Note: the PDK is modified. The flow below ran on ASAP7 with modified .lib files, in which the cells' delays, pin capacitances and power were randomly rescaled. The results are therefore not those of the original ASAP7. The other PDK files (.lef, .gds, wire RC) are unchanged.

--- src/rtl/pwm_capture.sv ---
// pwm_capture
//   Samples an external PWM waveform and measures, in clock cycles, the
//   rise-to-rise period and the high time of each complete period. The duty
//   cycle is quantised onto the 0..4 brightness scale of the LED PWM
//   generator. One result is published per period with a one-cycle strobe.
//   A line with no rising edge for TIMEOUT cycles produces a stuck result
//   instead, repeated every TIMEOUT+1 cycles while the line stays static.
//
// Ports
//   clk         in   system clock
//   reset_n     in   asynchronous active-low reset, clears every register
//   pwm_in      in   asynchronous PWM waveform
//   valid       out  one-cycle strobe; level/high_cnt/period_cnt/stuck are new
//   level       out  quantised duty 0..4 (4 only for a stuck-high line)
//   high_cnt    out  high time of the last complete period, cycles
//   period_cnt  out  rise-to-rise period, cycles
//   stuck       out  1 = the last result was a timeout event
//
// Latency: pwm_in rising before edge n gives valid high after edge n+4.
module pwm_capture #(
  parameter int CNT_W   = 20,
  parameter int TIMEOUT = 1000000
) (
  input  logic             clk,
  input  logic             reset_n,
  input  logic             pwm_in,
  output logic             valid,
  output logic [2:0]       level,
  output logic [CNT_W-1:0] high_cnt,
  output logic [CNT_W-1:0] period_cnt,
  output logic             stuck
);

  localparam logic [1:0] ST_IDLE = 2'd0;
  localparam logic [1:0] ST_HIGH = 2'd1;
  localparam logic [1:0] ST_LOW  = 2'd2;

  localparam int               PW       = CNT_W + 3;
  localparam logic [CNT_W-1:0] CNT_ZERO = '0;
  localparam logic [CNT_W-1:0] CNT_ONE  = {{(CNT_W-1){1'b0}}, 1'b1};
  localparam logic [CNT_W-1:0] CNT_MAX  = '1;
  localparam logic [CNT_W-1:0] TMO      = CNT_W'(TIMEOUT);

  // Saturating increment: a counter parked at all-ones stays there.
  function automatic logic [CNT_W-1:0] sat_inc(input logic [CNT_W-1:0] v);
    if (v == CNT_MAX) sat_inc = v;
    else              sat_inc = v + CNT_ONE;
  endfunction

  // Largest k in 0..3 with 4*hi >= k*per. All products fit in PW bits.
  function automatic logic [1:0] quant_level(input logic [CNT_W-1:0] hi,
                                             input logic [CNT_W-1:0] per);
    logic [PW-1:0] h4, p1, p2, p3;
    h4 = {1'b0, hi, 2'b00};
    p1 = {3'b000, per};
    p2 = {2'b00, per, 1'b0};
    p3 = p1 + p2;
    if      (h4 >= p3) quant_level = 2'd3;
    else if (h4 >= p2) quant_level = 2'd2;
    else if (h4 >= p1) quant_level = 2'd1;
    else               quant_level = 2'd0;
  endfunction

  logic             s1_q, s2_q, s3_q;
  logic [2:0]       prm_q;
  logic             rise, fall, tmo_hit;
  logic [CNT_W-1:0] cnt_q, cnt_d;
  logic [CNT_W-1:0] tcnt_q, tcnt_d;
  logic [1:0]       state_q, state_d;
  logic [CNT_W-1:0] hcap_q, hcap_d;
  logic             cap_stb_q, cap_stb_d;
  logic [CNT_W-1:0] cper_q, cper_d;
  logic [CNT_W-1:0] chigh_q, chigh_d;
  logic             vld_p0;
  logic [1:0]       lvl_p0;
  logic [CNT_W-1:0] per_p0, high_p0;
  logic             valid_q, stuck_q;
  logic [2:0]       level_q;
  logic [CNT_W-1:0] high_q, per_q;

  // Edges are qualified by prm_q[2] so the reset value of s3 is never
  // mistaken for a real sample: a line already high when reset releases
  // must not look like a rising edge.
  always_comb begin
    rise    = s2_q & ~s3_q & prm_q[2];
    fall    = ~s2_q & s3_q & prm_q[2];
    tmo_hit = (tcnt_q == TMO) & ~rise;
    cnt_d   = rise ? CNT_ONE : sat_inc(cnt_q);
    tcnt_d  = (rise | tmo_hit) ? CNT_ZERO : tcnt_q + CNT_ONE;
  end

  always_comb begin
    state_d   = state_q;
    hcap_d    = hcap_q;
    cap_stb_d = 1'b0;
    cper_d    = cper_q;
    chigh_d   = chigh_q;
    if (tmo_hit) begin
      state_d = ST_IDLE;
    end else begin
      case (state_q)
        ST_IDLE: if (rise) state_d = ST_HIGH;
        ST_HIGH: begin
          if (fall) begin
            hcap_d  = cnt_q;
            state_d = ST_LOW;
          end else if (rise) begin
            // Missed fall: the whole period counts as high.
            cap_stb_d = 1'b1;
            cper_d    = cnt_q;
            chigh_d   = cnt_q;
          end
        end
        ST_LOW: begin
          if (rise) begin
            cap_stb_d = 1'b1;
            cper_d    = cnt_q;
            chigh_d   = hcap_q;
            state_d   = ST_HIGH;
          end
        end
        default: state_d = ST_IDLE;
      endcase
    end
  end

  // Synchroniser, counters and measurement FSM
  always_ff @(posedge clk or negedge reset_n) begin
    if (!reset_n) begin
      s1_q      <= 1'b0;
      s2_q      <= 1'b0;
      s3_q      <= 1'b0;
      prm_q     <= 3'b000;
      cnt_q     <= CNT_ZERO;
      tcnt_q    <= CNT_ZERO;
      state_q   <= ST_IDLE;
      hcap_q    <= CNT_ZERO;
      cap_stb_q <= 1'b0;
      cper_q    <= CNT_ZERO;
      chigh_q   <= CNT_ZERO;
    end else begin
      s1_q      <= pwm_in;
      s2_q      <= s1_q;
      s3_q      <= s2_q;
      prm_q     <= {prm_q[1:0], 1'b1};
      cnt_q     <= cnt_d;
      tcnt_q    <= tcnt_d;
      state_q   <= state_d;
      hcap_q    <= hcap_d;
      cap_stb_q <= cap_stb_d;
      cper_q    <= cper_d;
      chigh_q   <= chigh_d;
    end
  end

  // p0: duty quantisation
  always_ff @(posedge clk or negedge reset_n) begin
    if (!reset_n) begin
      vld_p0  <= 1'b0;
      lvl_p0  <= 2'd0;
      per_p0  <= CNT_ZERO;
      high_p0 <= CNT_ZERO;
    end else begin
      vld_p0  <= cap_stb_q;
      lvl_p0  <= quant_level(chigh_q, cper_q);
      per_p0  <= cper_q;
      high_p0 <= chigh_q;
    end
  end

  // p1: published result; a stuck event bypasses the quantiser.
  always_ff @(posedge clk or negedge reset_n) begin
    if (!reset_n) begin
      valid_q <= 1'b0;
      stuck_q <= 1'b0;
      level_q <= 3'd0;
      high_q  <= CNT_ZERO;
      per_q   <= CNT_ZERO;
    end else if (tmo_hit) begin
      valid_q <= 1'b1;
      stuck_q <= 1'b1;
      level_q <= s2_q ? 3'd4 : 3'd0;
      high_q  <= CNT_ZERO;
      per_q   <= CNT_ZERO;
    end else if (vld_p0) begin
      valid_q <= 1'b1;
      stuck_q <= 1'b0;
      level_q <= {1'b0, lvl_p0};
      high_q  <= high_p0;
      per_q   <= per_p0;
    end else begin
      valid_q <= 1'b0;
    end
  end

  assign valid      = valid_q;
  assign level      = level_q;
  assign high_cnt   = high_q;
  assign period_cnt = per_q;
  assign stuck      = stuck_q;

endmodule

--- config.mk ---
export PLATFORM = asap7
export DESIGN_NAME = pwm_capture
export DESIGN_NICKNAME = d
export VERILOG_FILES = /design/src/rtl/pwm_capture.sv
export SDC_FILE = /design/constraint.sdc
export NUM_CORES = 1
export LEC_CHECK = 0
export BUFFER_PORTS_ARGS = -buffer_cell BUFx2_ASAP7_75t_R
export CORE_MARGIN = 1.5
export CORE_UTILIZATION = 56
export CORNER = TC
export DETAILED_ROUTE_END_ITERATION = 10
export MAX_ROUTING_LAYER = M5
export PLACE_DENSITY = 0.75
export SLEW_MARGIN = 40
export SYNTH_ARGS = -nofsm -noshare
export SYNTH_HDL_FRONTEND = slang
export SYNTH_SLANG_ARGS = --single-unit
export TC_NLDM_LIB_FILES = /design/modified/asap7sc7p5t_AO_RVT_TT_nldm_211120.lib /design/modified/asap7sc7p5t_INVBUF_RVT_TT_nldm_220122.lib /design/modified/asap7sc7p5t_OA_RVT_TT_nldm_211120.lib /design/modified/asap7sc7p5t_SIMPLE_RVT_TT_nldm_211120.lib /design/modified/asap7sc7p5t_SEQ_RVT_TT_nldm_220123.lib
--- constraint.sdc ---
# times in ps, capacitances in fF
create_clock -name clk -period 559 [get_ports clk]
set_clock_uncertainty 20 [all_clocks]
set_input_delay 55.9 -clock clk [delete_from_list [all_inputs] [get_ports clk]]
set_output_delay 55.9 -clock clk [all_outputs]
set_load 1 [all_outputs]
--- asap7_excerpts/config.mk ---
# Excerpt of asap7/config.mk
# A value set with ?= is a default, which the design's own settings replace.
export DONT_USE_CELLS          = *x1p*_ASAP7* *xp*_ASAP7*
export DONT_USE_CELLS          += SDF* ICG*
export IO_PLACER_H             ?= M4
export IO_PLACER_V             ?= M5
export PLACE_DENSITY ?= 0.60
export MIN_ROUTING_LAYER       ?= M2
export MIN_CLK_ROUTING_LAYER   ?= M4
export MAX_ROUTING_LAYER       ?= M7
--- asap7_excerpts/tech.lef ---
# Excerpt of asap7/lef/asap7_tech_1x_201209.lef
LAYER M1
  TYPE ROUTING ;
  DIRECTION VERTICAL ;
  PITCH 0.036 ;
  WIDTH 0.018 ;
END M1
LAYER M2
  TYPE ROUTING ;
  DIRECTION HORIZONTAL ;
  WIDTH 0.018 ;
  PITCH 0.045 0.036 ;
END M2
LAYER M3
  TYPE ROUTING ;
  DIRECTION VERTICAL ;
  PITCH 0.036 ;
  WIDTH 0.018 ;
END M3
LAYER M4
  TYPE ROUTING ;
  DIRECTION HORIZONTAL ;
  PITCH 0.048 ;
  WIDTH 0.024 ;
END M4
LAYER M5
  TYPE ROUTING ;
  DIRECTION VERTICAL ;
  PITCH 0.048 ;
  WIDTH 0.024 ;
END M5
LAYER M6
  TYPE ROUTING ;
  DIRECTION HORIZONTAL ;
  PITCH 0.064 ;
  WIDTH 0.032 ;
END M6
LAYER M7
  TYPE ROUTING ;
  DIRECTION VERTICAL ;
  PITCH 0.064 ;
  WIDTH 0.032 ;
  TYPE ROUTING ;
  DIRECTION VERTICAL ;
END M7
# Excerpt of asap7/lef/asap7sc7p5t_28_R_1x_220121a.lef
SITE asap7sc7p5t
  CLASS CORE ;
  SIZE 0.054 BY 0.270 ;
END asap7sc7p5t
--- asap7_excerpts/setRC.tcl ---
# Excerpt of asap7/setRC.tcl
# kohm/um and fF/um, for estimates until the routed wires are extracted.
set_layer_rc -layer M2 -resistance 4.62311E-02 -capacitance 1.84542E-01
set_layer_rc -layer M3 -resistance 3.63251E-02 -capacitance 1.53955E-01
set_layer_rc -layer M4 -resistance 2.03083E-02 -capacitance 1.89434E-01
set_layer_rc -layer M5 -resistance 1.93005E-02 -capacitance 1.71593E-01
set_layer_rc -layer M6 -resistance 1.18619E-02 -capacitance 1.76146E-01
set_layer_rc -layer M7 -resistance 1.25311E-02 -capacitance 1.47030E-01
set_wire_rc -signal -resistance 3.23151E-02 -capacitance 1.73323E-01
set_wire_rc -clock -resistance 5.13971E-02 -capacitance 1.44549E-01
--- asap7_excerpts/modified/cells.lib ---
/* Modified .lib (not the original ASAP7 values) */
/* Excerpt of the modified library that the flow read. Cells: for some kinds of gate, the type with
   the most total area after synthesis (run 1). Some cells of the worst setup path after synthesis
   (run 1) are included. Delay tables are given for some arcs of that path, cut to the rows and
   columns near its slews and loads. Further tables are examples, with their first few index points
   only. All files have the units and conditions of the first. Other cells, attributes and tables
   are omitted. */
/* /design/modified/asap7sc7p5t_AO_RVT_TT_nldm_211120.lib (modified) */
library (asap7sc7p5t_AO_RVT_TT_nldm_211120) {
  delay_model : table_lookup;
  capacitive_load_unit (1,ff);
  leakage_power_unit : "1pW";
  time_unit : "1ps";
  voltage_unit : "1V";
  input_threshold_pct_fall : 50;
  input_threshold_pct_rise : 50;
  nom_voltage : 0.7;
  output_threshold_pct_fall : 50;
  output_threshold_pct_rise : 50;
  slew_lower_threshold_pct_fall : 10;
  slew_lower_threshold_pct_rise : 10;
  slew_upper_threshold_pct_fall : 90;
  slew_upper_threshold_pct_rise : 90;
  lu_table_template (delay_template_7x7_x1) {
    variable_1 : input_net_transition;
    variable_2 : total_output_net_capacitance;
  }
  cell (AO21x1_ASAP7_75t_R) {
    area : 0.08748;
    leakage_power () {
      value : 120.12;
    }
    pin (Y) {
      direction : output;
      function : "(A1 * A2) + (B)";
      timing () {
        related_pin : "A1";
        timing_sense : positive_unate;
        timing_type : combinational;
        cell_rise (delay_template_7x7_x1) {
          index_1 ("5, 10, 20");
          index_2 ("0.72, 1.44");
          values ( \
            "11.1068, 13.2868", \
            "11.8448, 14.0237", \
            "13.2005, 15.3817" \
          );
        }
      }
    }
    pin (A1) {
      direction : input;
      capacitance : 0.489302;
      rise_capacitance : 0.489302;
      fall_capacitance : 0.481782;
    }
    pin (A2) {
      direction : input;
      capacitance : 0.501618;
      rise_capacitance : 0.501618;
      fall_capacitance : 0.501257;
    }
    pin (B) {
      direction : input;
      capacitance : 0.502249;
      rise_capacitance : 0.496769;
      fall_capacitance : 0.502249;
    }
  }
}
/* /design/modified/asap7sc7p5t_INVBUF_RVT_TT_nldm_220122.lib (modified) */
library (asap7sc7p5t_INVBUF_RVT_TT_nldm_211120) {
  lu_table_template (delay_template_7x7_x1) {
    variable_1 : input_net_transition;
    variable_2 : total_output_net_capacitance;
  }
  cell (BUFx2_ASAP7_75t_R) {
    area : 0.0729;
    leakage_power () {
      value : 72.3058;
    }
    pin (Y) {
      direction : output;
      function : "A";
      timing () {
        related_pin : "A";
        timing_sense : positive_unate;
        timing_type : combinational;
        cell_rise (delay_template_7x7_x1) {
          index_1 ("5, 10, 20");
          index_2 ("1.44, 2.88, 5.76");
          values ( \
            "12.1688, 14.5512, 18.8445", \
            "13.4461, 15.7785, 20.1504", \
            "15.7675, 18.1156, 22.3899" \
          );
        }
      }
    }
    pin (A) {
      direction : input;
      capacitance : 0.705248;
      rise_capacitance : 0.705248;
      fall_capacitance : 0.705184;
    }
  }
  cell (INVx1_ASAP7_75t_R) {
    area : 0.04374;
    leakage_power () {
      value : 25.5794;
    }
    pin (Y) {
      direction : output;
      function : "!A";
      timing () {
        related_pin : "A";
        timing_sense : negative_unate;
        timing_type : combinational;
        cell_rise (delay_template_7x7_x1) {
          index_1 ("5, 10");
          index_2 ("0.72, 1.44");
          values ( \
            "4.76593, 6.79046", \
            "6.00256, 8.01497" \
          );
        }
      }
    }
    pin (A) {
      direction : input;
      capacitance : 0.564134;
      rise_capacitance : 0.564134;
      fall_capacitance : 0.563879;
    }
  }
}
/* /design/modified/asap7sc7p5t_OA_RVT_TT_nldm_211120.lib (modified) */
library (asap7sc7p5t_OA_RVT_TT_nldm_211120) {
  lu_table_template (delay_template_7x7_x1) {
    variable_1 : input_net_transition;
    variable_2 : total_output_net_capacitance;
  }
  power_lut_template (power_template_7x7_x1) {
    variable_1 : input_transition_time;
    variable_2 : total_output_net_capacitance;
  }
  cell (OA211x2_ASAP7_75t_R) {
    area : 0.11664;
    leakage_power () {
      value : 134.679;
    }
    pin (Y) {
      direction : output;
      function : "(A1 * B * C) + (A2 * B * C)";
      timing () {
        related_pin : "A1";
        timing_sense : positive_unate;
        timing_type : combinational;
        cell_rise (delay_template_7x7_x1) {
          index_1 ("5, 10");
          index_2 ("1.44, 2.88");
          values ( \
            "29.9566, 34.724", \
            "31.5611, 36.3345" \
          );
        }
      }
      internal_power () {
        related_pin : "C";
        when : "(!A1 * A2 * B)";
        rise_power (power_template_7x7_x1) {
          index_1 ("5, 10, 20");
          index_2 ("1.44, 2.88, 5.76");
          values ( \
            "0.249958, 0.258168, 0.268658", \
            "0.24734, 0.255735, 0.266946", \
            "0.245475, 0.253227, 0.263763" \
          );
        }
      }
    }
    pin (A1) {
      direction : input;
      capacitance : 0.507616;
      rise_capacitance : 0.502448;
      fall_capacitance : 0.507616;
    }
    pin (A2) {
      direction : input;
      capacitance : 0.537584;
      rise_capacitance : 0.537317;
      fall_capacitance : 0.537584;
    }
    pin (B) {
      direction : input;
      capacitance : 0.409564;
      rise_capacitance : 0.409564;
      fall_capacitance : 0.403051;
    }
    pin (C) {
      direction : input;
      capacitance : 0.420632;
      rise_capacitance : 0.420632;
      fall_capacitance : 0.41169;
    }
  }
}
/* /design/modified/asap7sc7p5t_SIMPLE_RVT_TT_nldm_211120.lib (modified) */
library (asap7sc7p5t_SIMPLE_RVT_TT_nldm_211120) {
  lu_table_template (delay_template_7x7_x1) {
    variable_1 : input_net_transition;
    variable_2 : total_output_net_capacitance;
  }
  power_lut_template (power_template_7x7_x1) {
    variable_1 : input_transition_time;
    variable_2 : total_output_net_capacitance;
  }
  cell (AND3x1_ASAP7_75t_R) {
    area : 0.08748;
    leakage_power () {
      value : 100.76;
    }
    pin (Y) {
      direction : output;
      function : "(A * B * C)";
    }
    pin (A) {
      direction : input;
      capacitance : 0.707706;
      rise_capacitance : 0.706922;
      fall_capacitance : 0.707706;
    }
    pin (B) {
      direction : input;
      capacitance : 0.663618;
      rise_capacitance : 0.663618;
      fall_capacitance : 0.649321;
    }
    pin (C) {
      direction : input;
      capacitance : 0.662748;
      rise_capacitance : 0.662748;
      fall_capacitance : 0.647132;
    }
  }
  cell (AND3x2_ASAP7_75t_R) {
    area : 0.10206;
    pin (Y) {
      direction : output;
      function : "(A * B * C)";
      timing () {
        related_pin : "B";
        timing_sense : positive_unate;
        timing_type : combinational;
        cell_rise (delay_template_7x7_x1) {
          index_1 ("10, 20, 40");
          index_2 ("1.44, 2.88");
          values ( \
            "33.1278, 37.9512", \
            "35.774, 40.5768", \
            "40.7949, 45.6198" \
          );
        }
      }
    }
    pin (A) {
      direction : input;
      capacitance : 0.70855;
      rise_capacitance : 0.706999;
      fall_capacitance : 0.70855;
    }
    pin (B) {
      direction : input;
      capacitance : 0.660966;
      rise_capacitance : 0.660966;
      fall_capacitance : 0.647243;
    }
    pin (C) {
      direction : input;
      capacitance : 0.700937;
      rise_capacitance : 0.700937;
      fall_capacitance : 0.686239;
    }
  }
  cell (MAJx2_ASAP7_75t_R) {
    area : 0.13122;
    leakage_power () {
      value : 153.38;
    }
    pin (Y) {
      direction : output;
      function : "(A * B) + (A * C) + (B * C)";
      timing () {
        related_pin : "A";
        timing_sense : positive_unate;
        timing_type : combinational;
        cell_rise (delay_template_7x7_x1) {
          index_1 ("5, 10");
          index_2 ("1.44, 2.88, 5.76");
          values ( \
            "14.3923, 16.9462, 21.2824", \
            "15.372, 17.9208, 22.2569" \
          );
        }
      }
    }
    pin (A) {
      direction : input;
      capacitance : 0.591642;
      rise_capacitance : 0.591281;
      fall_capacitance : 0.591642;
    }
    pin (B) {
      direction : input;
      capacitance : 1.11643;
      rise_capacitance : 1.10758;
      fall_capacitance : 1.11643;
    }
    pin (C) {
      direction : input;
      capacitance : 0.94942;
      rise_capacitance : 0.94942;
      fall_capacitance : 0.948596;
    }
  }
  cell (NAND2x1_ASAP7_75t_R) {
    area : 0.08748;
    leakage_power () {
      value : 74.8131;
    }
    pin (Y) {
      direction : output;
      function : "(!A) + (!B)";
      timing () {
        related_pin : "B";
        timing_sense : negative_unate;
        timing_type : combinational;
        cell_rise (delay_template_7x7_x1) {
          index_1 ("5, 10, 20, 40");
          index_2 ("0.72, 1.44, 2.88");
          values ( \
            "8.58738, 11.7123, 17.691", \
            "10.3652, 13.432, 19.4231", \
            "13.5746, 17.1155, 23.1045", \
            "18.1314, 22.9625, 30.4839" \
          );
        }
      }
      internal_power () {
        related_pin : "B";
        rise_power (power_template_7x7_x1) {
          index_1 ("5, 10, 20");
          index_2 ("0.72, 1.44, 2.88");
          values ( \
            "0.228796, 0.237897, 0.245269", \
            "0.219795, 0.226926, 0.235174", \
            "0.210891, 0.216316, 0.224535" \
          );
        }
      }
    }
    pin (A) {
      direction : input;
      capacitance : 1.13871;
      rise_capacitance : 1.13871;
      fall_capacitance : 1.09707;
    }
    pin (B) {
      direction : input;
      capacitance : 1.13888;
      rise_capacitance : 1.13717;
      fall_capacitance : 1.13888;
    }
  }
  cell (NOR2x1_ASAP7_75t_R) {
    area : 0.08748;
    leakage_power () {
      value : 49.2377;
    }
    pin (Y) {
      direction : output;
      function : "(!A * !B)";
      timing () {
        related_pin : "A";
        timing_sense : negative_unate;
        timing_type : combinational;
        cell_rise (delay_template_7x7_x1) {
          index_1 ("5, 10");
          index_2 ("0.72, 1.44");
          values ( \
            "10.0658, 13.1087", \
            "11.6966, 14.7635" \
          );
        }
      }
    }
    pin (A) {
      direction : input;
      capacitance : 1.02139;
      rise_capacitance : 0.983018;
      fall_capacitance : 1.02139;
    }
    pin (B) {
      direction : input;
      capacitance : 1.03752;
      rise_capacitance : 1.03752;
      fall_capacitance : 1.035;
    }
  }
  cell (OR3x1_ASAP7_75t_R) {
    area : 0.08748;
    leakage_power () {
      value : 78.0413;
    }
    pin (Y) {
      direction : output;
      function : "(A) + (B) + (C)";
      timing () {
        related_pin : "C";
        timing_sense : positive_unate;
        timing_type : combinational;
        cell_fall (delay_template_7x7_x1) {
          index_1 ("10, 20, 40");
          index_2 ("0.72, 1.44, 2.88, 5.76, 11.52");
          values ( \
            "32.5629, 36.5913, 43.2555, 54.7495, 76.1809", \
            "34.902, 38.9248, 45.5615, 57.093, 78.5243", \
            "39.0324, 43.0949, 49.7775, 61.2765, 82.7522" \
          );
        }
      }
    }
    pin (A) {
      direction : input;
      capacitance : 0.703896;
      rise_capacitance : 0.703896;
      fall_capacitance : 0.7014;
    }
    pin (B) {
      direction : input;
      capacitance : 0.658144;
      rise_capacitance : 0.644674;
      fall_capacitance : 0.658144;
    }
    pin (C) {
      direction : input;
      capacitance : 0.658484;
      rise_capacitance : 0.643758;
      fall_capacitance : 0.658484;
    }
  }
  cell (OR3x2_ASAP7_75t_R) {
    area : 0.10206;
    pin (Y) {
      direction : output;
      function : "(A) + (B) + (C)";
      timing () {
        related_pin : "C";
        timing_sense : positive_unate;
        timing_type : combinational;
        cell_fall (delay_template_7x7_x1) {
          index_1 ("10, 20");
          index_2 ("1.44, 2.88, 5.76");
          values ( \
            "40.5175, 45.1612, 52.5485", \
            "42.7747, 47.4305, 54.8552" \
          );
        }
      }
    }
    pin (A) {
      direction : input;
      capacitance : 0.703837;
      rise_capacitance : 0.703837;
      fall_capacitance : 0.702953;
    }
    pin (B) {
      direction : input;
      capacitance : 0.655823;
      rise_capacitance : 0.642292;
      fall_capacitance : 0.655823;
    }
    pin (C) {
      direction : input;
      capacitance : 0.690759;
      rise_capacitance : 0.676985;
      fall_capacitance : 0.690759;
    }
  }
  cell (OR5x1_ASAP7_75t_R) {
    area : 0.11664;
    pin (Y) {
      direction : output;
      function : "(A) + (B) + (C) + (D) + (E)";
      timing () {
        related_pin : "E";
        timing_sense : positive_unate;
        timing_type : combinational;
        cell_fall (delay_template_7x7_x1) {
          index_1 ("20, 40, 80");
          index_2 ("1.44, 2.88, 5.76");
          values ( \
            "59.2938, 67.4473, 80.7297", \
            "62.9274, 71.0694, 84.3501", \
            "68.4504, 76.706, 90.1089" \
          );
        }
      }
    }
    pin (A) {
      direction : input;
      capacitance : 0.614827;
      rise_capacitance : 0.614827;
      fall_capacitance : 0.613203;
    }
    pin (B) {
      direction : input;
      capacitance : 0.558904;
      rise_capacitance : 0.545206;
      fall_capacitance : 0.558904;
    }
    pin (C) {
      direction : input;
      capacitance : 0.556927;
      rise_capacitance : 0.542836;
      fall_capacitance : 0.556927;
    }
    pin (D) {
      direction : input;
      capacitance : 0.557677;
      rise_capacitance : 0.543879;
      fall_capacitance : 0.557677;
    }
    pin (E) {
      direction : input;
      capacitance : 0.602073;
      rise_capacitance : 0.587276;
      fall_capacitance : 0.602073;
    }
  }
  cell (TIEHIx1_ASAP7_75t_R) {
    area : 0.04374;
    leakage_power () {
      value : 0.84176;
    }
    pin (H) {
      direction : output;
      function : "1";
    }
  }
  cell (XNOR2x2_ASAP7_75t_R) {
    area : 0.16038;
    leakage_power () {
      value : 137.191;
    }
    pin (Y) {
      direction : output;
      function : "(A * B) + (!A * !B)";
      timing () {
        related_pin : "A";
        timing_sense : positive_unate;
        timing_type : combinational;
        when : "B";
        cell_rise (delay_template_7x7_x1) {
          index_1 ("5, 10");
          index_2 ("1.44, 2.88, 5.76");
          values ( \
            "25.0254, 29.2488, 36.5017", \
            "26.3449, 30.5677, 37.8221" \
          );
        }
      }
    }
    pin (A) {
      direction : input;
      capacitance : 1.11855;
      rise_capacitance : 1.11365;
      fall_capacitance : 1.11855;
    }
    pin (B) {
      direction : input;
      capacitance : 1.0814;
      rise_capacitance : 1.0814;
      fall_capacitance : 0.961135;
    }
  }
}
/* /design/modified/asap7sc7p5t_SEQ_RVT_TT_nldm_220123.lib (modified) */
library (asap7sc7p5t_SEQ_RVT_TT_nldm_220123) {
  lu_table_template (delay_template_7x7) {
    variable_1 : input_net_transition;
    variable_2 : total_output_net_capacitance;
  }
  power_lut_template (passive_power_template_7x1) {
    variable_1 : input_transition_time;
  }
  cell (DFFASRHQNx1_ASAP7_75t_R) {
    area : 0.37908;
    leakage_power () {
      value : 135.621;
    }
    pin (QN) {
      direction : output;
      function : "IQN";
      timing () {
        related_pin : "CLK";
        timing_sense : non_unate;
        timing_type : rising_edge;
        cell_fall (delay_template_7x7) {
          index_1 ("5, 10, 20");
          index_2 ("2.88, 5.76");
          values ( \
            "53.1007, 63.7098", \
            "54.4669, 65.0759", \
            "57.1219, 67.7328" \
          );
        }
      }
    }
    pin (CLK) {
      direction : input;
      capacitance : 0.499931;
      rise_capacitance : 0.499931;
      fall_capacitance : 0.497984;
      internal_power () {
        when : "(!D * !RESETN * !SETN * !QN)";
        rise_power (passive_power_template_7x1) {
          index_1 ("5, 10");
          values ( \
            "0.427222, 0.422573" \
          );
        }
      }
    }
    pin (D) {
      direction : input;
      capacitance : 0.606613;
      rise_capacitance : 0.606613;
      fall_capacitance : 0.603455;
    }
    pin (RESETN) {
      direction : input;
      capacitance : 0.798973;
      rise_capacitance : 0.798973;
      fall_capacitance : 0.79631;
    }
    pin (SETN) {
      direction : input;
      capacitance : 1.16581;
      rise_capacitance : 1.16342;
      fall_capacitance : 1.16581;
    }
    ff (IQN,IQNN) {
      clear : "!SETN";
      clocked_on : "CLK";
      next_state : "!D";
      preset : "!RESETN";
    }
  }
}
Results with the modified .lib:
=== The excerpt's cells in the synthesized netlist (run 1) ===
{| class="wikitable"
|+ Cells by type
! cell type !! count !! total area (µm²)
|-
| DFFASRHQNx1 || 197 || 74.679
|-
| NAND2x1 || 140 || 12.247
|-
| OA211x2 || 80 || 9.331
|-
| XNOR2x2 || 43 || 6.896
|-
| INVx1 || 122 || 5.336
|-
| AO21x1 || 57 || 4.986
|-
| BUFx2 || 63 || 4.593
|-
| AND3x1 || 46 || 4.024
|-
| OR3x1 || 40 || 3.499
|-
| MAJx2 || 12 || 1.575
|-
| OR5x1 || 7 || 0.816
|-
| NOR2x1 || 8 || 0.700
|-
| OR3x2 || 2 || 0.204
|-
| AND3x2 || 1 || 0.102
|-
| TIEHIx1 || 1 || 0.044
|-
| other types (25) || 230 || 26.463
|-
| all cells || 1049 || 155.496
|}

=== Slew, load and delay along the worst setup path after synthesis (run 1) ===
No wires, ideal clock.

* Kind: flip-flop to flip-flop
* Clock arrival at the launching flip-flop: 0.0 ps

{| class="wikitable"
|+ Arcs
! cell type !! timing arc !! edges !! input slew (ps) !! fanout !! load capacitance (fF) !! cell delay (ps)
|-
| DFFASRHQNx1 || CLK->QN || rise->fall || 0.0 || 5 || 3.76 || 55.0
|-
| OR5x1 || E->Y || fall->fall || 34.6 || 4 || 3.06 || 70.9
|-
| OR3x1 || C->Y || fall->fall || 36.7 || 4 || 3.06 || 49.8
|-
| OR3x1 || C->Y || fall->fall || 30.8 || 4 || 3.06 || 48.6
|-
| OR2x2 || B->Y || fall->fall || 30.8 || 3 || 2.48 || 37.0
|-
| OR3x2 || C->Y || fall->fall || 16.9 || 4 || 3.06 || 47.2
|-
| OR2x2 || B->Y || fall->fall || 22.7 || 3 || 2.48 || 34.3
|-
| OR3x2 || C->Y || fall->fall || 16.8 || 5 || 3.72 || 48.9
|-
| OR3x1 || C->Y || fall->fall || 25.2 || 3 || 2.41 || 44.5
|-
| OR2x2 || B->Y || fall->fall || 26.2 || 2 || 1.79 || 33.6
|-
| NAND2x1 || B->Y || fall->rise || 14.1 || 1 || 0.66 || 11.4
|-
| AND3x2 || B->Y || rise->rise || 16.6 || 1 || 0.61 || 32.1
|}

* Arrival time: 513.2 ps
* Data required time: 522.0 ps
* Setup slack: 8.8 ps

Results with the modified .lib:
==> metrics.csv, run 1 <==
metric,value,unit
grt_max_degree,117,
dpl_cell_area,169,sq um
cts_tree,done,
ys.warnings.count,1,
crit_chain,OR5x1 > OR3x1 > OR3x1 > OR2x2 > OR3x2 > OR2x2 > OR3x2 > OR3x1 > OR2x2 > NAND2x1 > AND3x2,
grt_pass1_wl,4340,um
worst-path-buf-inv,0,
min_period_over_period,97.5,%
finalSetupTns,0,ps
switching_share,30.9,%
htreeDepth,4,
cts.path.max_buffers,2,
fp.dieH,19.7,um
syn-cell-area,155,sq um
cts_root_buf,BUFx4,
chipWidth,19.7,um
dp_cells,1378,
synth_cell_type_count,40,
clk-insertion-delay-late,69,ps
multiInputGateArea,70.8,sq um
ios,48,
worst_slew_pin_slew,181,ps
seq_area,74.7,sq um
path_depth,11,
gp_congestion,0.642,
coreArea,274,sq um
vdd_drop_max,11.5,mV
nFillCells,1415,
max_slew_margin,43.5,%
track_usage,10.9,%
placementRows,61,
clkSinkCount,197,
final_nets,1289,
power.internal,1.96,mW
fmax,1830,MHz
p_per_area,15900,nW/um^2
setup-violations-final,0,
fin_area,179,sq um
antenna_cells,0,
maxCapViolations,0,
wl_per_cell,1.86,um
leakage,81.9,nW
synthCells,1049,
timing.rr.end,tcnt_q[18],
clockPowerShare,13.2,%
status,finished clean,
start_util,56.8,%
port_buffers,47,
rsz0062_at_grt,false,
routed-via-count,10100,
cts_buffers,17,
crit_family,simple AND/OR/NAND/NOR gates,
reg2regPathDepth,11,
r2r_start,tcnt_q[2],
worstSetupPathType,reg -> reg,
drive_above_1_share,30.9,%
hpwl,1890,um
drtIter0Drc,472,
ff2ff_setup_slack,14,ps
area_growth,14.8,%
dr.pass1.iters,4,
final_core_util,65.2,%
routed_wl,2650,um
clk_pin_slew,18,ps
cp_max_fo,5,
grt-ovfl-total,0,
die_area,387,sq um
grt_pass1_vias,8802,
p_seq_share,38.7,%
timing.critical_path.slowest_cell_delay,59,ps
cp-start-kind,flop,
ys_ff_latch,197,
ant_nets,0,
maxSlewViolCount,0,
endpoint_kind,flop,
seq_area_frac_synth,48.0,%
viasPerCell,7.14,
critPathArrivalTime,574,ps
period_minus_slack,545,ps
cp_slowest_cell,DFFASRHQNx1,
layout.cells.non_filler,1421,
power.switching,0.876,mW
drc_errors,0,
pwr-share-comb,48.0,%
min_path_type,in -> async,
required,588,ps
hold_violations,0,
avgSynthCellArea,0.148,sq um
## stage by stage
step           total power, mW  worst slack [ps]  hold WS (ps)
2_1_floorplan             2.31              8.79          15.0
3_3_place_gp              2.45              23.1          15.4
3_5_place_dp              2.46              17.8          15.7
4_1_cts                   2.84              14.5         0.345
5_1_grt                   2.91              2.64          8.99
6_report                  2.83              14.0          10.4
## synthesized netlist by cell type
cell type    instances  area share, %
AOI211x1             1           0.11
AND3x1              46            2.6
OR3x1               40            2.3
NAND3x1              4           0.41
OR4x1               11           0.72
NOR2x1               8           0.45
AO21x1              57            3.2
OA22x2              10           0.94
AOI21x1              9           0.68
AO32x1               4           0.30
AO22x1               8           0.68
AND5x1               4           0.30
BUFx2               63            3.0
AND4x1               8           0.53
OA222x2              1           0.11
OA221x2              1           0.15
OA31x2               1           0.14
AO222x2              2           0.23
DFFASRHQNx1        197             48
OA211x2             80            6.0
AO221x1             12            1.1
AND3x2               1          0.066
AO211x2              2           0.30
MAJx2               12            1.0
AOI22x1              4           0.38
NAND2x1            140            7.9
OAI21x1             14            1.1
OR5x1                7           0.53
XNOR2x2             43            4.4
OA33x2               1          0.094
INVx1              122            3.4
OA21x2              63            4.1
OR3x2                2           0.13
NOR3x1               1           0.10
TIEHIx1              1          0.028
OR2x2               25            1.4
AND2x2              29            1.6
XOR2x2              11            1.1
NOR2x2               1          0.094
OAI22x1              3           0.28
## layout by cell type (no fill, tap or decap), types with 3 or more instances in the layout
| cell type | count |
|---|---|
| AND2x2 | 29 |
| AND3x1 | 46 |
| AND4x1 | 8 |
| AND5x1 | 4 |
| AO21x1 | 57 |
| AO221x1 | 12 |
| AO22x1 | 8 |
| AO32x1 | 4 |
| AOI21x1 | 9 |
| AOI22x1 | 4 |
| BUFx10 | 17 |
| BUFx2 | 54 |
| BUFx3 | 25 |
| CKINVDCx10 | 4 |
| CKINVDCx5p33 | 3 |
| DFFASRHQNx1 | 197 |
| INVx1 | 121 |
| MAJx2 | 12 |
| NAND2x1 | 140 |
| NAND3x1 | 4 |
| NOR2x1 | 8 |
| OA211x2 | 80 |
| OA21x2 | 63 |
| OA22x2 | 10 |
| OAI21x1 | 14 |
| OAI22x1 | 3 |
| OR2x2 | 25 |
| OR3x1 | 40 |
| OR4x1 | 11 |
| OR5x1 | 7 |
| TIEHIx1 | 198 |
| XNOR2x2 | 43 |
| XOR2x2 | 11 |
## worst register-to-register path: stages (launching register included)
cell         delay (ps)
DFFASRHQNx1          59
OR5x1                59
OR3x1                42
OR3x1                48
OR2x2                39
OR3x2                49
OR2x2                36
OR3x2                50
OR3x1                46
OR2x2                34
NAND2x1              12
AND3x2               33
## power groups by stage
stage               Sequential [mW]  Combinational, mW  Clock (mW)
finish                         1.10               1.36       0.375
CTS                            1.10               1.36       0.379
global route                   1.11               1.42       0.391
floorplan                      1.07               1.23           0
detailed placement             1.11               1.35           0
global placement               1.11               1.34           0
## kinds of logic after synthesis
kind of cell	after synthesis	synth area share [%]
xor+xnor	54	5.57
fa+ha+maj	12	1.01
compound gates	273	19.9
flops	197	48.0
buf+inv	185	6.39
other cells	1	0.0281
simple gates	327	19.1
## repair_timing
item                                    CTS  global route
setup buffers                             0             1
hold buffers                              5             3
endpoints found under the setup margin    0             1
resized for setup                         0             0
endpoints found under the hold margin    20            33
## how the worst max path moves through the flow
stage | start | end | slack (ps)
after global routing | tcnt_q[2] | tcnt_q[18] | 3
final | tcnt_q[2] | tcnt_q[18] | 14
after floorplan | tcnt_q[1] | tcnt_q[18] | 9
after detailed placement | tcnt_q[3] | tcnt_q[18] | 18
after global placement | tcnt_q[3] | tcnt_q[18] | 23
after CTS | tcnt_q[3] | tcnt_q[18] | 14
## cell type report
| type | instances | share of cell area [%] |
|---|---|---|
| timing repair buffer | 84 | 4.17 |
| tie | 198 | 4.85 |
| inverter | 122 | 3.00 |
| clock inverter | 13 | 2.34 |
| clock buffer | 19 | 2.15 |
| multi-input combinational | 666 | 39.7 |
| tap | 122 | 1.99 |
| sequential | 197 | 41.8 |
## flip-flops by register name, indices dropped and copies added (netlist names), 20 cells and up
register and flops:
chigh_q 20, cnt_q 20, cper_q 20, hcap_q 20, high_cnt 20, high_p0 20, per_p0 20, period_cnt 20
tcnt_q 20
## metal layers
layer  up-vias  wire [um]  track usage [%]
M1        3853          -                -
M2        5707       1050             21.6
M3         553       1310             16.1
M4          36        256             1.89
M5           0         39             1.49
M6           0          0                -
M7           -          0                -
No activity file was read; power rests on OpenSTA's default activity.
==> run 2: changes to the inputs <==
--- a/config.mk
+++ b/config.mk
@@ -7,11 +7,13 @@
 export LEC_CHECK = 0
 export BUFFER_PORTS_ARGS = -buffer_cell BUFx2_ASAP7_75t_R
 export CORE_MARGIN = 1.5
-export CORE_UTILIZATION = 56
+export CORE_UTILIZATION = 57
 export CORNER = TC
+export CTS_BUF_LIST = BUFx4_ASAP7_75t_R
 export DETAILED_ROUTE_END_ITERATION = 10
 export MAX_ROUTING_LAYER = M5
-export PLACE_DENSITY = 0.75
+export PLACE_DENSITY = 0.8
+export REMOVE_ABC_BUFFERS = 1
 export SLEW_MARGIN = 40
 export SYNTH_ARGS = -nofsm -noshare
 export SYNTH_HDL_FRONTEND = slang
Results with the modified .lib:
==> run 2 against run 1 <==
Net effect:
- non-clock buffer count decreased by 3
- largest cell class unchanged
- global-route usage increased by 0.12 points
- via count grew 1.2%
- die area is 1.5% lower
- power is 5.2% lower
- critical path depth stayed put
- maximum frequency is 0.18% higher
- clock power down 39%
- highest routed layer unchanged
- worst setup slack better by 0.96 ps
- final area decreased by 2.7%
==> metrics.csv, run 2 (same netlist as run 1, synthesis figures left out) <==
metric,value,unit,change
routed_wl,2660,um,was 2650 um
hold_ws,9.67,ps,was 10.4 ps
chipWidth,19.5,um,was 19.7 um
worstSetupPathType,reg -> reg,,unchanged
die_area,381,sq um,was 387 sq um
grt_max_degree,98,,was 117
fmax,1840,MHz,was 1830 MHz
cts.path.max_buffers,2,,unchanged
routed-via-count,10300,,"was 10,100"
multiInputGateArea,70.9,sq um,was 70.8 sq um
viasPerCell,7.27,,was 7.14
nFillCells,1298,,"was 1,415"
hpwl,1910,um,was 1890 um
max_slew_margin,28.5,%,was 43.5%
endpoint_kind,flop,,unchanged
cts_buffers,17,,unchanged
grt_pass1_wl,4390,um,was 4340 um
period_minus_slack,544,ps,was 545 ps
required,581,ps,was 588 ps
layout_common_cells,"TIEHIx1 (198), DFFASRHQNx1 (197), NAND2x1 (140)",,unchanged
drc_errors,0,,unchanged
ios,48,,unchanged
clk_pin_slew,25,ps,was 18 ps
ant_nets,0,,unchanged
setup-violations-final,0,,unchanged
clk-insertion-delay-late,59,ps,was 69 ps
leakage,79.2,nW,was 81.9 nW
dr.pass1.iters,4,,unchanged
cts_setup_buffers,0,,unchanged
clockPowerShare,8.5,%,was 13.2%
area_growth,11.7,%,was 14.8%
critPathArrivalTime,566,ps,was 574 ps
final_nets,1286,,"was 1,289"
p_per_area,15500,nW/um^2,"was 15,900 nW/um^2"
crit_family,simple AND/OR/NAND/NOR gates,,unchanged
fin_area,174,sq um,was 179 sq um
start_util,58.3,%,was 56.8%
total_power,2.68,mW,was 2.83 mW
timing.critical_path.slowest_cell_delay,62,ps,was 59 ps
maxCapViolations,0,,unchanged
p_seq_share,41.0,%,was 38.7%
power.internal,1.84,mW,was 1.96 mW
grt_pass1_vias,9081,,"was 8,802"
worst-path-buf-inv,0,,unchanged
final_core_util,65.1,%,was 65.2%
port_buffers,47,,unchanged
cts_tree,done,,unchanged
power.switching,0.841,mW,was 0.876 mW
status,finished clean,,unchanged
hold_violations,0,,unchanged
wl_per_cell,1.88,um,was 1.86 um
rsz0062_at_grt,false,,unchanged
vdd_drop_max,7.34,mV,was 11.5 mV
track_usage,11.0,%,was 10.9%
maxSlewViolCount,0,,unchanged
switching_share,31.3,%,was 30.9%
drive_above_1_share,30.6,%,was 30.9%
clkSinkCount,197,,unchanged
setup_ws,14.9,ps,was 14.0 ps
grt-ovfl-total,0,,unchanged
crit_chain,OR5x1 > OR3x1 > OR3x1 > OR2x2 > OR3x2 > OR2x2 > OR3x2 > OR3x1 > OR2x2 > NAND2x1 > AND3x2,,unchanged
seq_area,74.7,sq um,unchanged
placementRows,60,,was 61
dpl_cell_area,170,sq um,was 169 sq um
pwr-share-comb,50.5,%,was 48.0%
drtIter0Drc,341,,was 472
fp.dieH,19.5,um,was 19.7 um
cp_max_fo,5,,unchanged
worst_slew_pin_slew,229,ps,was 181 ps
gp_congestion,0.659,,was 0.642
layout_commonest_cell,TIEHIx1,,unchanged
cts_root_buf,BUFx4,,unchanged
pre_cts_slack,18.2,ps,was 17.8 ps
min_path_type,in -> reg,,was in -> async
cp_slowest_cell,OR5x1,,was DFFASRHQNx1
min_period_over_period,97.3,%,was 97.5%
antenna_cells,0,,unchanged
htreeDepth,4,,unchanged
cp-start-kind,flop,,unchanged
coreArea,267,sq um,was 274 sq um
-- run 2: changes by cell type in the layout (fill, tap and decap cells not counted), moves of 2 or more --
cell and change:
BUFx2 -2, BUFx3 -3, CKINVDCx10 -4, INVx3 +2
CKINVDCx8 -2, INVx6 +3, INVx4 +3, BUFx10 -17
BUFx6f +2, BUFx4 +16
-- run 2: power by group through the flow --
stage          Combinational (mW)  Clock, mW  Sequential [mW]
3_5_place_dp                 1.35          0             1.12
4_1_cts                      1.35      0.231             1.10
2_1_floorplan                1.12          0             1.15
3_3_place_gp                 1.34          0             1.12
6_report                     1.36      0.228             1.10
5_1_grt                      1.41      0.243             1.11
-- run 2: metrics by stage --
| step | instances | setup TNS (ps) |
|---|---|---|
| 6_report | 1413 | 0 |
| 5_1_grt | 1413 | 0 |
| 4_1_cts | 1412 | 0 |
| 3_5_place_dp | 1378 | 0 |
| 3_3_place_gp | 1376 | 0 |
| 2_1_floorplan | 1183 | -78.5 |
-- run 2: area by class of cell --
| cell class | instances | share of cell area, % |
|---|---|---|
| repair buffers | 81 | 4.12 |
| clock buffers | 17 | 0.999 |
| multi-input cells | 666 | 40.8 |
| well taps | 120 | 2.01 |
| clock inverters | 12 | 1.03 |
| inverters | 122 | 3.08 |
| tie cells | 198 | 4.98 |
| flip-flops and latches | 197 | 43.0 |
-- run 2: worst register-to-register path: stages, from the launching register on --
cell         delay, ps
DFFASRHQNx1         58
OR5x1               62
OR3x1               41
OR3x1               48
OR2x2               39
OR3x2               48
OR2x2               36
OR3x2               50
OR3x1               46
OR2x2               35
NAND2x1             12
AND3x2              33
-- run 2: worst paths after layout --
check / startpoint / endpoint / slack [ps] / cells past startpoint
min in group asynchronous: reset_n / tcnt_q[14] / 13 / 4
worst min register to register: cap_stb_q / vld_p0 / 12 / 1
worst max register to register: tcnt_q[3] / tcnt_q[18] / 15 / 11
worst max-delay path: tcnt_q[3] / tcnt_q[18] / 15 / 11
worst min-delay path: pwm_in / s1_q / 10 / 4
max in group asynchronous: reset_n / high_p0[12] / 412 / 4
-- run 2: timing repair --
| action | 4_1_cts | 5_1_grt |
|---|---|---|
| hold buffers | 5 | 1 |
| hold endpoints to repair | 25 | 1 |
| resized for setup | 0 | 1 |
| endpoints found under the setup margin | 0 | 1 |
-- run 2: layer usage --
| layer | GRT usage, % | up-vias | wire [um] | share of wire, % |
|---|---|---|---|---|
| M7 | - | - | 0 | 0 |
| M6 | - | 0 | 0 | 0 |
| M5 | 1.94 | 0 | 54 | 2.0 |
| M4 | 1.66 | 54 | 269 | 10 |
| M3 | 17.2 | 628 | 1360 | 51 |
| M2 | 20.6 | 5749 | 977 | 37 |
| M1 | - | 3844 | - | - |
==> run 3: changes to the inputs <==
--- a/config.mk
+++ b/config.mk
@@ -13,7 +13,6 @@
 export DETAILED_ROUTE_END_ITERATION = 10
 export MAX_ROUTING_LAYER = M5
 export PLACE_DENSITY = 0.8
-export REMOVE_ABC_BUFFERS = 1
 export SLEW_MARGIN = 40
 export SYNTH_ARGS = -nofsm -noshare
 export SYNTH_HDL_FRONTEND = slang
Results with the modified .lib:
==> run 3 against run 2 <==
Net effect:
- sequential share of layout area is 0.10 points lower
- worst hold slack worse by 1.8 ps
- critical path type unchanged
- maximum frequency fell by 0.38%
==> metrics.csv, run 3 (same netlist as run 1, synthesis figures left out) <==
metric,value,unit,change
wl_per_cell,1.83,um,was 1.88 um
chipWidth,19.5,um,unchanged
vdd_drop_max,8.44,mV,was 7.34 mV
maxSlewViolCount,0,,unchanged
port_buffers,47,,unchanged
worst_slew_pin_slew,149,ps,was 229 ps
ant_nets,0,,unchanged
hpwl,1860,um,was 1910 um
viasPerCell,7.16,,was 7.27
antenna_cells,0,,unchanged
htreeDepth,4,,unchanged
status,finished clean,,unchanged
layout_commonest_cell,TIEHIx1,,unchanged
pre_cts_slack,16.6,ps,was 18.2 ps
start_util,58.3,%,unchanged
drc_errors,0,,unchanged
setup-violations-final,0,,unchanged
routed_wl,2590,um,was 2660 um
track_usage,10.6,%,was 11.0%
power.switching,0.851,mW,was 0.841 mW
total_power,2.70,mW,was 2.68 mW
grt_pass1_vias,8962,,"was 9,081"
required,582,ps,was 581 ps
timing.critical_path.slowest_cell_delay,63,ps,was 62 ps
startpoint,tcnt_q[3],,unchanged
final_nets,1284,,"was 1,286"
ctsResizeCount,0,,unchanged
hold_violations,0,,unchanged
routed-via-count,10100,,"was 10,300"
fp.dieH,19.5,um,unchanged
power.internal,1.85,mW,was 1.84 mW
cts_setup_buffers,0,,unchanged
endpoint_kind,flop,,unchanged
max_slew_margin,53.5,%,was 28.5%
gp_congestion,0.638,,was 0.659
nFillCells,1365,,"was 1,298"
layout_common_cells,"TIEHIx1 (198), DFFASRHQNx1 (197), NAND2x1 (140)",,unchanged
finalSetupTns,0,ps,unchanged
min_period_over_period,97.7,%,was 97.3%
area_growth,12.0,%,was 11.7%
die_area,381,sq um,unchanged
clockPowerShare,9.3,%,was 8.5%
placementRows,60,,unchanged
dr.pass1.iters,4,,unchanged
cp_slowest_cell,OR5x1,,unchanged
clk-insertion-delay-late,59,ps,about the same
coreArea,267,sq um,unchanged
fmax,1830,MHz,was 1840 MHz
cts_buffers,17,,unchanged
p_seq_share,40.5,%,was 41.0%
ios,48,,unchanged
final_core_util,65.3,%,was 65.1%
min_path_type,in -> async,,was in -> reg
r2r_start,tcnt_q[3],,unchanged
grt_max_degree,119,,was 98
drive_above_1_share,30.6,%,about the same
clkSinkCount,197,,unchanged
grt-ovfl-total,0,,unchanged
worstSetupPathType,reg -> reg,,unchanged
leakage,79.2,nW,about the same
clk_pin_slew,25,ps,about the same
cts.path.max_buffers,2,,unchanged
crit_chain,OR5x1 > OR3x1 > OR3x1 > OR2x2 > OR3x2 > OR2x2 > OR3x2 > OR3x1 > OR2x2 > NAND2x1 > AND3x2,,unchanged
critPathArrivalTime,569,ps,was 566 ps
period_minus_slack,546,ps,was 544 ps
pwr-share-comb,50.2,%,was 50.5%
rsz0062_at_grt,false,,unchanged
maxCapViolations,0,,unchanged
cp_max_fo,5,,unchanged
grt_pass1_wl,4260,um,was 4390 um
cts_tree,done,,unchanged
drtIter0Drc,454,,was 341
cts_root_buf,BUFx4,,unchanged
setup_ws,12.9,ps,was 14.9 ps
cp-start-kind,flop,,unchanged
switching_share,31.5,%,was 31.3%
p_per_area,15500,nW/um^2,about the same
ctsHoldBuffers,4,,was 5
run 3: cell count changes in the layout (fill, tap and decap cells not counted), moves of 2 or more:
| cell | change |
|---|---|
| BUFx3 | +2 |
| BUFx6f | -3 |
| CKINVDCx10 | +2 |
| CKINVDCx5p33 | -2 |
| INVx3 | -2 |
| INVx4 | -2 |
| INVx5 | +3 |
run 3: cell type report:
| cell class | instances | area (sq um) | area share, % |
|---|---|---|---|
| multi-input cells | 666 | 70.8 | 40.7 |
| tie cells | 198 | 8.66 | 4.97 |
| flip-flops and latches | 197 | 74.7 | 42.9 |
| well taps | 120 | 3.50 | 2.01 |
| inverters | 122 | 5.35 | 3.07 |
| clock buffers | 17 | 1.74 | 0.996 |
| repair buffers | 79 | 6.71 | 3.85 |
| clock inverters | 15 | 2.68 | 1.54 |
run 3: per-layer routing:
metal / wire length, um / GRT usage [%] / vias to the layer above
M1: - / - / 3843
M2: 985 / 20.3 / 5680
M3: 1300 / 16.4 / 572
M4: 270 / 1.65 / 36
M5: 34 / 1.42 / 0
M6: 0 / - / 0
M7: 0 / - / -
run 3: worst max-delay path: cells and delay by family, from the launching register on:
family | cells | cell delay, ps
AND/OR/NAND/NOR | 11 | 450
flip-flops | 1 | 59
run 3: power groups by stage:
stage                     Clock, mW  Combinational, mW  Sequential [mW]
final                         0.250               1.35             1.09
after global routing          0.264               1.41             1.10
after CTS                     0.252               1.36             1.09
after detailed placement          0               1.35             1.11
after global placement            0               1.34             1.11
after floorplan                   0               1.23             1.07
run 3: metrics by stage:
stage | area (sq um) | hold WS, ps | std cells
after floorplan | 164 | 15.0 | 1246
after global placement | 169 | 15.1 | 1376
after detailed placement | 169 | 15.4 | 1376
after CTS | 174 | 7.54 | 1412
after global routing | 174 | 6.26 | 1414
final | 174 | 7.91 | 1414
run 3: path summary, 6_finish.rpt:
| path | cells after the start | endpoint | slack (ps) |
|---|---|---|---|
| hold / removal | 3 | tcnt_q[13] | 8 |
| hold reg to reg | 1 | s2_q | 11 |
| max in group asynchronous | 4 | high_p0[7] | 400 |
| min in group clk | 4 | s1_q | 10 |
| setup / recovery | 11 | tcnt_q[18] | 13 |
| setup reg to reg | 11 | tcnt_q[18] | 13 |
